--- src/rtl/mac_pe_v2_if.sv ---
// mac_pe_v2_if -- operand, forwarding and drain-chain bundle of one
// systolic processing element.
//
// Members:
//   in_a / in_a_valid / in_a_last   row operand from the left neighbour
//   in_b / in_b_valid               column operand from the upper neighbour
//   out_a / out_a_valid / out_a_last registered row operand to the right
//   out_b / out_b_valid             registered column operand downward
//   c_in / c_in_valid               drain-chain data from the upper PE
//   c_out / c_out_valid             drain-chain data to the lower PE
//   tile_active                     a tile is partially accumulated
//   err_overflow                    sticky: a tile result was dropped
//
// Modports:
//   master -- the environment / neighbours driving the PE
//   slave  -- the PE itself
interface mac_pe_v2_if #(
    parameter int DATA_W = 32,
    parameter int OUT_W  = 32
);
    logic [DATA_W-1:0] in_a;
    logic              in_a_valid;
    logic              in_a_last;
    logic [DATA_W-1:0] in_b;
    logic              in_b_valid;
    logic [DATA_W-1:0] out_a;
    logic              out_a_valid;
    logic              out_a_last;
    logic [DATA_W-1:0] out_b;
    logic              out_b_valid;
    logic [OUT_W-1:0]  c_in;
    logic              c_in_valid;
    logic [OUT_W-1:0]  c_out;
    logic              c_out_valid;
    logic              tile_active;
    logic              err_overflow;

    modport master (
        output in_a, in_a_valid, in_a_last, in_b, in_b_valid, c_in, c_in_valid,
        input  out_a, out_a_valid, out_a_last, out_b, out_b_valid,
        input  c_out, c_out_valid, tile_active, err_overflow
    );

    modport slave (
        input  in_a, in_a_valid, in_a_last, in_b, in_b_valid, c_in, c_in_valid,
        output out_a, out_a_valid, out_a_last, out_b, out_b_valid,
        output c_out, c_out_valid, tile_active, err_overflow
    );
endinterface

--- src/rtl/mac_pe_v2.sv ---
// mac_pe_v2 -- output-stationary multiply-accumulate processing element.
//
// Forwards operands right (a) and down (b) with one registered stage,
// accumulates matched valid operand pairs into an ACC_W accumulator, and at
// the end of each tile converts the sum to OUT_W bits and offers it to a
// single-entry hold buffer that drains onto a shared column chain. Upstream
// drain traffic always wins the chain slot.
//
// Ports:
//   clk  rising-edge clock
//   rst  synchronous, active-low reset (0 = reset)
//   pe   mac_pe_v2_if.slave bundle (operands, forwarding, drain chain, status)
module mac_pe_v2 #(
    parameter int DATA_W = 32,
    parameter int ACC_W  = 64,
    parameter int OUT_W  = 32,
    parameter bit SIGNED = 1'b1,
    parameter bit SAT    = 1'b1
) (
    input  logic       clk,
    input  logic       rst,
    mac_pe_v2_if.slave pe
);
    typedef enum logic {EMPTY = 1'b0, FULL = 1'b1} hold_state_t;

    // One extra bit per operand lets a single signed multiplier cover both
    // modes: the top bit is the sign in SIGNED mode and 0 otherwise.
    logic signed [DATA_W:0]     a_ext;
    logic signed [DATA_W:0]     b_ext;
    logic signed [2*DATA_W+1:0] prod_full;
    logic [ACC_W-1:0]           prod_ext;
    logic [ACC_W-1:0]           acc_q, acc_d;
    logic [OUT_W-1:0]           result;
    logic                       fire, new_res, grant;

    logic [DATA_W-1:0] out_a_q, out_b_q;
    logic              out_a_valid_q, out_a_last_q, out_b_valid_q;
    logic [OUT_W-1:0]  c_out_q, hold_q;
    logic              c_out_valid_q, tile_active_q, err_q;
    hold_state_t       state_q;

    // Saturating / truncating ACC_W -> OUT_W conversion.
    function automatic logic [OUT_W-1:0] conv(input logic [ACC_W-1:0] s);
        logic [ACC_W-1:0] hi;
        logic [OUT_W-1:0] r;
        hi = '0;
        r  = s[OUT_W-1:0];
        if (SAT) begin
            if (SIGNED) begin
                // Fits iff every bit from OUT_W-1 upward equals the sign.
                hi = ACC_W'($signed(s) >>> (OUT_W - 1));
                if (hi != '0 && hi != '1)
                    r = s[ACC_W-1] ? {1'b1, {(OUT_W-1){1'b0}}}
                                   : {1'b0, {(OUT_W-1){1'b1}}};
            end else begin
                hi = s >> OUT_W;
                if (hi != '0)
                    r = '1;
            end
        end
        return r;
    endfunction

    always_comb begin
        a_ext     = {(SIGNED && pe.in_a[DATA_W-1]), pe.in_a};
        b_ext     = {(SIGNED && pe.in_b[DATA_W-1]), pe.in_b};
        prod_full = (2*DATA_W+2)'(a_ext) * (2*DATA_W+2)'(b_ext);
        // Signed cast extends with the sign bit, which is 0 for unsigned mode.
        prod_ext  = ACC_W'(prod_full);
        acc_d     = acc_q + prod_ext;
        result    = conv(acc_d);
        fire      = pe.in_a_valid && pe.in_b_valid;
        new_res   = fire && pe.in_a_last;
        grant     = !pe.c_in_valid && (state_q == FULL);
    end

    always_ff @(posedge clk) begin
        if (!rst) begin
            out_a_q       <= '0;
            out_a_valid_q <= 1'b0;
            out_a_last_q  <= 1'b0;
            out_b_q       <= '0;
            out_b_valid_q <= 1'b0;
            acc_q         <= '0;
            tile_active_q <= 1'b0;
            hold_q        <= '0;
            state_q       <= EMPTY;
            c_out_q       <= '0;
            c_out_valid_q <= 1'b0;
            err_q         <= 1'b0;
        end else begin
            out_a_q       <= pe.in_a;
            out_a_valid_q <= pe.in_a_valid;
            out_a_last_q  <= pe.in_a_last;
            out_b_q       <= pe.in_b;
            out_b_valid_q <= pe.in_b_valid;

            if (fire) begin
                if (pe.in_a_last) begin
                    acc_q         <= '0;
                    tile_active_q <= 1'b0;
                end else begin
                    acc_q         <= acc_d;
                    tile_active_q <= 1'b1;
                end
            end

            // Drain slot: upstream first, then our held result.
            if (pe.c_in_valid) begin
                c_out_q       <= pe.c_in;
                c_out_valid_q <= 1'b1;
            end else if (state_q == FULL) begin
                c_out_q       <= hold_q;
                c_out_valid_q <= 1'b1;
            end else begin
                c_out_valid_q <= 1'b0;
            end

            case (state_q)
                EMPTY: begin
                    if (new_res) begin
                        hold_q  <= result;
                        state_q <= FULL;
                    end
                end
                FULL: begin
                    if (grant) begin
                        if (new_res)
                            hold_q <= result;
                        else
                            state_q <= EMPTY;
                    end else if (new_res) begin
                        // Slot denied and buffer occupied: the new result is lost.
                        err_q <= 1'b1;
                    end
                end
                default: state_q <= EMPTY;
            endcase
        end
    end

    assign pe.out_a        = out_a_q;
    assign pe.out_a_valid  = out_a_valid_q;
    assign pe.out_a_last   = out_a_last_q;
    assign pe.out_b        = out_b_q;
    assign pe.out_b_valid  = out_b_valid_q;
    assign pe.c_out        = c_out_q;
    assign pe.c_out_valid  = c_out_valid_q;
    assign pe.tile_active  = tile_active_q;
    assign pe.err_overflow = err_q;
endmodule

--- src/flat_wrapper.sv ---
// flat-port wrapper written by rule: the top's interface ports become plain ports
module mac_pe_v2_flat 
#(
    parameter int DATA_W = 32,
    parameter int ACC_W  = 64,
    parameter int OUT_W  = 32,
    parameter bit SIGNED = 1'b1,
    parameter bit SAT    = 1'b1
)
  (clk, rst, pe_in_a, pe_in_a_valid, pe_in_a_last, pe_in_b, pe_in_b_valid, pe_c_in, pe_c_in_valid, pe_out_a, pe_out_a_valid, pe_out_a_last, pe_out_b, pe_out_b_valid, pe_c_out, pe_c_out_valid, pe_tile_active, pe_err_overflow);
  mac_pe_v2_if #(.DATA_W(DATA_W), .OUT_W(OUT_W)) pe_i ();
  input  logic clk;
  input  logic rst;
  input wire logic [$bits(pe_i.in_a)-1:0] pe_in_a;
  input wire logic [$bits(pe_i.in_a_valid)-1:0] pe_in_a_valid;
  input wire logic [$bits(pe_i.in_a_last)-1:0] pe_in_a_last;
  input wire logic [$bits(pe_i.in_b)-1:0] pe_in_b;
  input wire logic [$bits(pe_i.in_b_valid)-1:0] pe_in_b_valid;
  input wire logic [$bits(pe_i.c_in)-1:0] pe_c_in;
  input wire logic [$bits(pe_i.c_in_valid)-1:0] pe_c_in_valid;
  output wire logic [$bits(pe_i.out_a)-1:0] pe_out_a;
  output wire logic [$bits(pe_i.out_a_valid)-1:0] pe_out_a_valid;
  output wire logic [$bits(pe_i.out_a_last)-1:0] pe_out_a_last;
  output wire logic [$bits(pe_i.out_b)-1:0] pe_out_b;
  output wire logic [$bits(pe_i.out_b_valid)-1:0] pe_out_b_valid;
  output wire logic [$bits(pe_i.c_out)-1:0] pe_c_out;
  output wire logic [$bits(pe_i.c_out_valid)-1:0] pe_c_out_valid;
  output wire logic [$bits(pe_i.tile_active)-1:0] pe_tile_active;
  output wire logic [$bits(pe_i.err_overflow)-1:0] pe_err_overflow;
  assign pe_i.in_a = pe_in_a;
  assign pe_i.in_a_valid = pe_in_a_valid;
  assign pe_i.in_a_last = pe_in_a_last;
  assign pe_i.in_b = pe_in_b;
  assign pe_i.in_b_valid = pe_in_b_valid;
  assign pe_i.c_in = pe_c_in;
  assign pe_i.c_in_valid = pe_c_in_valid;
  assign pe_out_a = pe_i.out_a;
  assign pe_out_a_valid = pe_i.out_a_valid;
  assign pe_out_a_last = pe_i.out_a_last;
  assign pe_out_b = pe_i.out_b;
  assign pe_out_b_valid = pe_i.out_b_valid;
  assign pe_c_out = pe_i.c_out;
  assign pe_c_out_valid = pe_i.c_out_valid;
  assign pe_tile_active = pe_i.tile_active;
  assign pe_err_overflow = pe_i.err_overflow;
  mac_pe_v2 #(.DATA_W(DATA_W), .ACC_W(ACC_W), .OUT_W(OUT_W), .SIGNED(SIGNED), .SAT(SAT)) u_core (.clk(clk), .rst(rst), .pe(pe_i));
endmodule
--- config.mk ---
export PLATFORM = ihp-sg13g2
export DESIGN_NAME = mac_pe_v2_flat
export DESIGN_NICKNAME = d
export VERILOG_FILES = /design/src/rtl/mac_pe_v2_if.sv /design/src/rtl/mac_pe_v2.sv /design/src/flat_wrapper.sv
export SDC_FILE = /design/constraint.sdc
export NUM_CORES = 2
export LEC_CHECK = 0
export ABC_CLOCK_PERIOD_IN_PS = 12400
export BUFFER_PORTS_ARGS = -buffer_cell sg13g2_buf_2
export CAP_MARGIN = 20
export CORE_MARGIN = 20
export CORE_UTILIZATION = 57
export DETAILED_ROUTE_END_ITERATION = 8
export PLACE_DENSITY = 0.73
export SYNTH_ARGS = -nofsm -noshare
export SYNTH_HDL_FRONTEND = slang
export SYNTH_SLANG_ARGS = --single-unit
--- constraint.sdc ---
create_clock -name clk -period 12.4 [get_ports clk]
set_input_delay 1.24 -clock clk [delete_from_list [all_inputs] [get_ports clk]]
set_output_delay 1.24 -clock clk [all_outputs]
set_load 0.03 [all_outputs]
# Word-level counts from Yosys, hierarchy flattened
# Cells that the tools add are included.
# totals
n_memories	0
input_bits	102
latch_bits	0
reg_bits	199
mem_bits_rw	0
output_inout_bits	102
elab_cells	40
romBits	0
# classes
n_lt_le_gt_ge	0
mux	14
n_addsub	1
multipliers	1
eq_ne	2
bitwise	2
reduce_logical	8
div_mod_pow	0
shifts	0
# op_table
cell	count
2-to-1 mux 32 bit	6
adder 64 bit	1
multiplier 32 x 32 -> 64 bit	1
2-to-1 mux 64 bit	1
!= test 64 bit (second input constant)	1
one-hot mux 32 bit (2 select lines)	1
nonzero test 64 bit	1
2-to-1 mux 1 bit	5
logical AND 1 bit	4
AND reduction 3 bit	1
!= test 2 x 1 -> 1 bit (second input constant)	1
inverter 1 bit	2
one-hot mux 1 bit (2 select lines)	1
nonzero test 2 bit	1
logical NOT 1 bit	1

# Longest topological paths before layout
# logic_depth
depth_word	8
mapped_depth	61
depth_no_buf	40

# Worst setup path after synthesis
# Ideal clock, no wire load.
# synth_path
kind	in2reg
from	input port pe_in_b[16]
to	register u_core.hold_q[10]
n_path_buf	18
setup_ns	0.123
required_ns	12.277
cell_stages	58
arrival_time_ns	7.108
slack_ns	5.168
cell_sequence	buf_1 -> buf_8 -> buf_8 -> nand2_1 -> xor2_1 -> xnor2_1 -> xnor2_1 -> and3_1 -> buf_2 -> or3_1 -> buf_2 -> and4_1 -> or4_1 -> buf_1 -> and4_1 -> nor4_1 -> xnor2_1 -> xnor2_1 -> [... 22 more ...] -> a21oi_2 -> o21ai_1 -> buf_4 -> a221oi_1 -> buf_4 -> o21ai_1 -> a21oi_2 -> o21ai_1 -> a21o_2 -> nand3_1 -> mux2_1 -> nand4_1 -> xnor2_1 -> buf_8 -> o21ai_1 -> buf_8 -> buf_16 -> a21oi_2
# synth_via
elab_chain_cells	8
word_cells_on_any_way	10
classes_between	add/sub: 1; mul: 1; eq/ne: 1; mux: 5; reduce/logical: 2
# synth_rtl
element	line_no	text
from (decl)	flat_wrapper.sv:17	input wire logic [$bits(pe_i.in_b)-1:0] pe_in_b;
multiplier 32 x 32 -> 64 bit *	mac_pe_v2.sv:67	prod_full = (2*DATA_W+2)'(a_ext) * (2*DATA_W+2)'(b_ext);
adder 64 bit *	mac_pe_v2.sv:70	acc_d = acc_q + prod_ext;
!= test 64 bit or nonzero test 64 bit (tied branches)	mac_pe_v2.sv:52	if (hi != '0 && hi != '1)
logical AND 1 bit	mac_pe_v2.sv:52	
2-to-1 mux 32 bit *	mac_pe_v2.sv:52	
2-to-1 mux 32 bit *	mac_pe_v2.sv:121, mac_pe_v2.sv:128	
2-to-1 mux 32 bit	mac_pe_v2.sv:127	if (grant) begin
one-hot mux 32 bit (2 select lines) *	mac_pe_v2.sv:119	case (state_q)
to (signal assigned)	mac_pe_v2.sv:122	hold_q <= result;
to (signal assigned)	mac_pe_v2.sv:129	hold_q <= result;
to (decl)	mac_pe_v2.sv:38	logic [OUT_W-1:0] c_out_q, hold_q;
# Every way passes the cells marked *; elsewhere a longest branch is shown, timed or not. The select of a mux whose other input is x is not followed.
# A chain may end at the register's enable or synchronous reset.

# Worst setup path in the final report
# layout_path
from	input port pe_in_a[0]
to	register u_core.hold_q[20]
# layout_via
elab_chain_cells	8
word_cells_on_any_way	10
classes_between	add/sub: 1; mul: 1; eq/ne: 1; mux: 5; reduce/logical: 2
# layout_rtl
element	line_no	text
from (decl)	flat_wrapper.sv:14	input wire logic [$bits(pe_i.in_a)-1:0] pe_in_a;
multiplier 32 x 32 -> 64 bit *	mac_pe_v2.sv:67	
adder 64 bit *	mac_pe_v2.sv:70	
!= test 64 bit or nonzero test 64 bit (tied branches)	mac_pe_v2.sv:52	
logical AND 1 bit	mac_pe_v2.sv:52	
2-to-1 mux 32 bit *	mac_pe_v2.sv:52	
2-to-1 mux 32 bit *	mac_pe_v2.sv:121, mac_pe_v2.sv:128	
2-to-1 mux 32 bit	mac_pe_v2.sv:127	
one-hot mux 32 bit (2 select lines) *	mac_pe_v2.sv:119	
# Marked as above.

==> impl_results.md <==
* Slack of the critical path at 2.58 ns
* Crit. End Element: register
* Post-CTS Hold Buffers at 0
* Iter 0 DRT Violations at 5079
* Core ar. at approximately 210000 um^2
* Failing checks: max-fanout violations
* Final Skew at 0.0335 ns
* Syn Area/Cell at about 11 um^2
* Seq/Total Area, Yosys at 8.13%
* CP arrival at 10.02 ns
* Total number of vias at 70000
* Largest net degree at the start of global routing at 17
* # IOs at 204
* Fin. Hold Viols at 0
* Max Fanout on Critical Path at 8
* Die H at 499 um
* Worst Hold Depth at 2
* R2R Setup Slk at between 4 and 5 ns
* Placement Setup Slack at 2.45 ns
* GP Congestion at between 0.5 and 0.6
* Tap Count at 0
* Number of global-route vias before repair at approximately 63000
* Top FF cell, synth: dfrbpq_1
* Achievable Freq at 102 MHz
* CTS tree: built
* Routed Antenna Nets at 0
* Crit path kind: input port to register
* Number of remaining DRC errors at 0
* #FFs+latches synth at slightly below 200
* Rows at 120
* Max-fanout violation count at 1
* Hold path startpoint: u_core.acc_q[24]$_SDFFE_PN0P_
* Synth Instances at approximately 11000
* # fillers at about 12000
* Worst EP required at 12.60 ns
* Initial antenna violation count at 1
* H-tree levels at 5
* R2R cell count at 40
* Crit Reg-Reg Endpoint: u_core.hold_q[20]$_SDFFE_PN0P_
* DP Wirelength at 233 mm
* Rel. slew slack at 76.9%
* Final critical-path share of the clock period at 79.2%
* Unrepaired setup endpoints after global routing: false
* Total number of yosys warnings at 1
* Synth-to-layout area growth at -2.40%
* Die ar. at around 250000 um^2
* Maximum Capacitance Violations at 0
* TritonCTS Sinks at 199
* Worst min path class: register to register
* Reg-to-Reg Start: u_core.acc_q[20]$_SDFFE_PN0P_
* N_diodes at 0
* Largest stage delay on the critical path at between 0.3 and 0.4 ns
* Worst path slowest cell: o21ai_1
* Minimum clock period after layout at 9.82 ns
* Most frequent cells in the layout: xnor2_1, nand2_1, o21ai_1
* Total routed wirelength at 273 mm
* Root buffer cell: buf_16
* Crit path launch type: input port
* Synth unique cells at 39
* Post-Syn Area at 120000 um^2
* Share of post-route cells with drive strength above 1 at 2.85%
* Setup Viol. Count Final at 0
* First-pass GRT wire length at around 420 mm
* CTS Buffer Depth at 3
* Status: complete, but fails checks
* Most common cell after layout, fill and taps aside: xnor2_1
* CTS Buf Count at 49
* Vias per cell at 6.51
* WHS Endpoint: u_core.acc_q[24]$_SDFFE_PN0P_
* Port Buffers at between 200 and 250
* Worst-Skew Late Latency at approximately 0.33 ns
* Worst path most repeated cell: o21ai_1
* Die W at 499 um
* Post-CTS Setup Bufs at 0
* Slew Viols, Final at 0
* Post-CTS Resized at 0
* Setup tns final at 0 ns
* Global route total overflow at 0
* DR WL/cell at 25.3 um
* Nets at 10900
* Initial Util at 57.7%
* DRT Pass-1 Iters at 5
* Clock-pin slew on the worst setup and hold paths at 0.02 ns
* Worst Tran Pin Value at 0.579 ns
* Total GRT Usage at 13.6%
[stage by stage]
step | instances | area (um^2) | hold slack, ns | utilization, %
2_1_floorplan | 11100 | 121000 | 0.273 | -
3_3_place_gp | 10700 | 115000 | 0.290 | 55.2
3_5_place_dp | 10700 | 115000 | 0.292 | 55.2
4_1_cts | 10800 | 117000 | 0.299 | 56.3
5_1_grt | 10800 | 117000 | 0.311 | 56.3
6_report | 10800 | 117000 | 0.300 | 56.3
[synth_stat cells (3+ instances only)]
| cell | count | area [um^2] |
|---|---|---|
| and2_1 | 357 | 3240 |
| nand2b_1 | 225 | 2040 |
| nand4_1 | 203 | 2210 |
| buf_16 | 11 | 499 |
| nor3_2 | 4 | 65.3 |
| mux2_1 | 93 | 1690 |
| xnor2_1 | 1795 | 26100 |
| dfrbpq_1 | 199 | 9750 |
| and4_1 | 22 | 319 |
| nor2_1 | 753 | 5460 |
| a21o_1 | 220 | 2790 |
| a21oi_1 | 698 | 6330 |
| xor2_1 | 537 | 7790 |
| buf_1 | 837 | 6070 |
| nand2_1 | 1720 | 12500 |
| nand3_1 | 196 | 1780 |
| a22oi_1 | 256 | 2780 |
| nand3b_1 | 26 | 330 |
| buf_8 | 138 | 3260 |
| nor4_2 | 3 | 65.3 |
| buf_4 | 132 | 1920 |
| inv_1 | 229 | 1250 |
| nor3_1 | 180 | 1630 |
| a221oi_1 | 101 | 1470 |
| or4_1 | 12 | 174 |
| and3_1 | 48 | 610 |
| a21oi_2 | 38 | 552 |
| or2_1 | 269 | 2440 |
| nand2_2 | 3 | 32.7 |
| o21ai_1 | 1112 | 10100 |
| buf_2 | 194 | 1760 |
| or3_1 | 46 | 584 |
| nor2b_1 | 208 | 1890 |
| nor4_1 | 39 | 425 |
[logic make-up after synthesis]
group                  share of synthesized area [%]
AND/OR/NAND/NOR                                 29.9
AO/OA/AOI/OAI                                   20.0
XOR/XNOR                                        28.2
buffers and inverters                           12.3
flip-flops                                      8.13
multiplexers                                    1.41
other                                        0.00605
[sequential cells by signal, summed over array words and instances, names as in the netlist]
signal / cells
u_core.acc_q: 64
u_core.hold_q: 32
u_core.pe.c_out: 32
u_core.pe.out_a: 32
u_core.pe.out_b: 32
u_core.pe.c_out_valid: 1
u_core.pe.err_overflow: 1
u_core.pe.out_a_last: 1
u_core.pe.out_a_valid: 1
u_core.pe.out_b_valid: 1
u_core.pe.tile_active: 1
u_core.state_q: 1
[final cells by class]
cell class / count / area (um^2) / share of cell area [%]
clock buffer: 49 / 2220 / 1.90
multi-input combinational: 9169 / 95400 / 81.5
timing repair buffer: 903 / 6920 / 5.92
inverter: 230 / 1250 / 1.07
sequential: 199 / 9750 / 8.33
tie: 199 / 1440 / 1.23
clock inverter: 7 / 38.1 / 0.0326
[how the worst max path moves through the flow]
| stage | endpoint | start | cells after the start |
|---|---|---|---|
| after floorplan | u_core.hold_q[10]$_SDFFE_PN0P_ | pe_in_b[16] | 58 |
| after global placement | u_core.hold_q[20]$_SDFFE_PN0P_ | pe_in_a[0] | 48 |
| after detailed placement | u_core.hold_q[20]$_SDFFE_PN0P_ | pe_in_a[0] | 48 |
| after CTS | u_core.hold_q[21]$_SDFFE_PN0P_ | pe_in_a[0] | 48 |
| after global routing | u_core.hold_q[18]$_SDFFE_PN0P_ | pe_in_a[0] | 48 |
| final | u_core.hold_q[20]$_SDFFE_PN0P_ | pe_in_a[0] | 48 |
[critical path: cells and delay by family]
kind | cells | cell delay, ns
xor+xnor | 3 | 0.78
compound gates | 29 | 5.10
mux | 1 | 0.17
buf+inv | 8 | 1.64
simple gates | 7 | 1.04
[routing by layer]
layer / vias up / global-route usage (%) / wire [um] / part of all wire (%)
Metal1: 35100 / - / - / -
Metal2: 31600 / 34.8 / 138000 / 51
Metal3: 3221 / 19.9 / 110000 / 40
Metal4: 35 / 1.08 / 24000 / 8.8
Metal5: - / 0 / 186 / 0.068
Power is not shown: default switching activity piles up to over one toggle a cycle in this logic, so the estimate is an artifact.
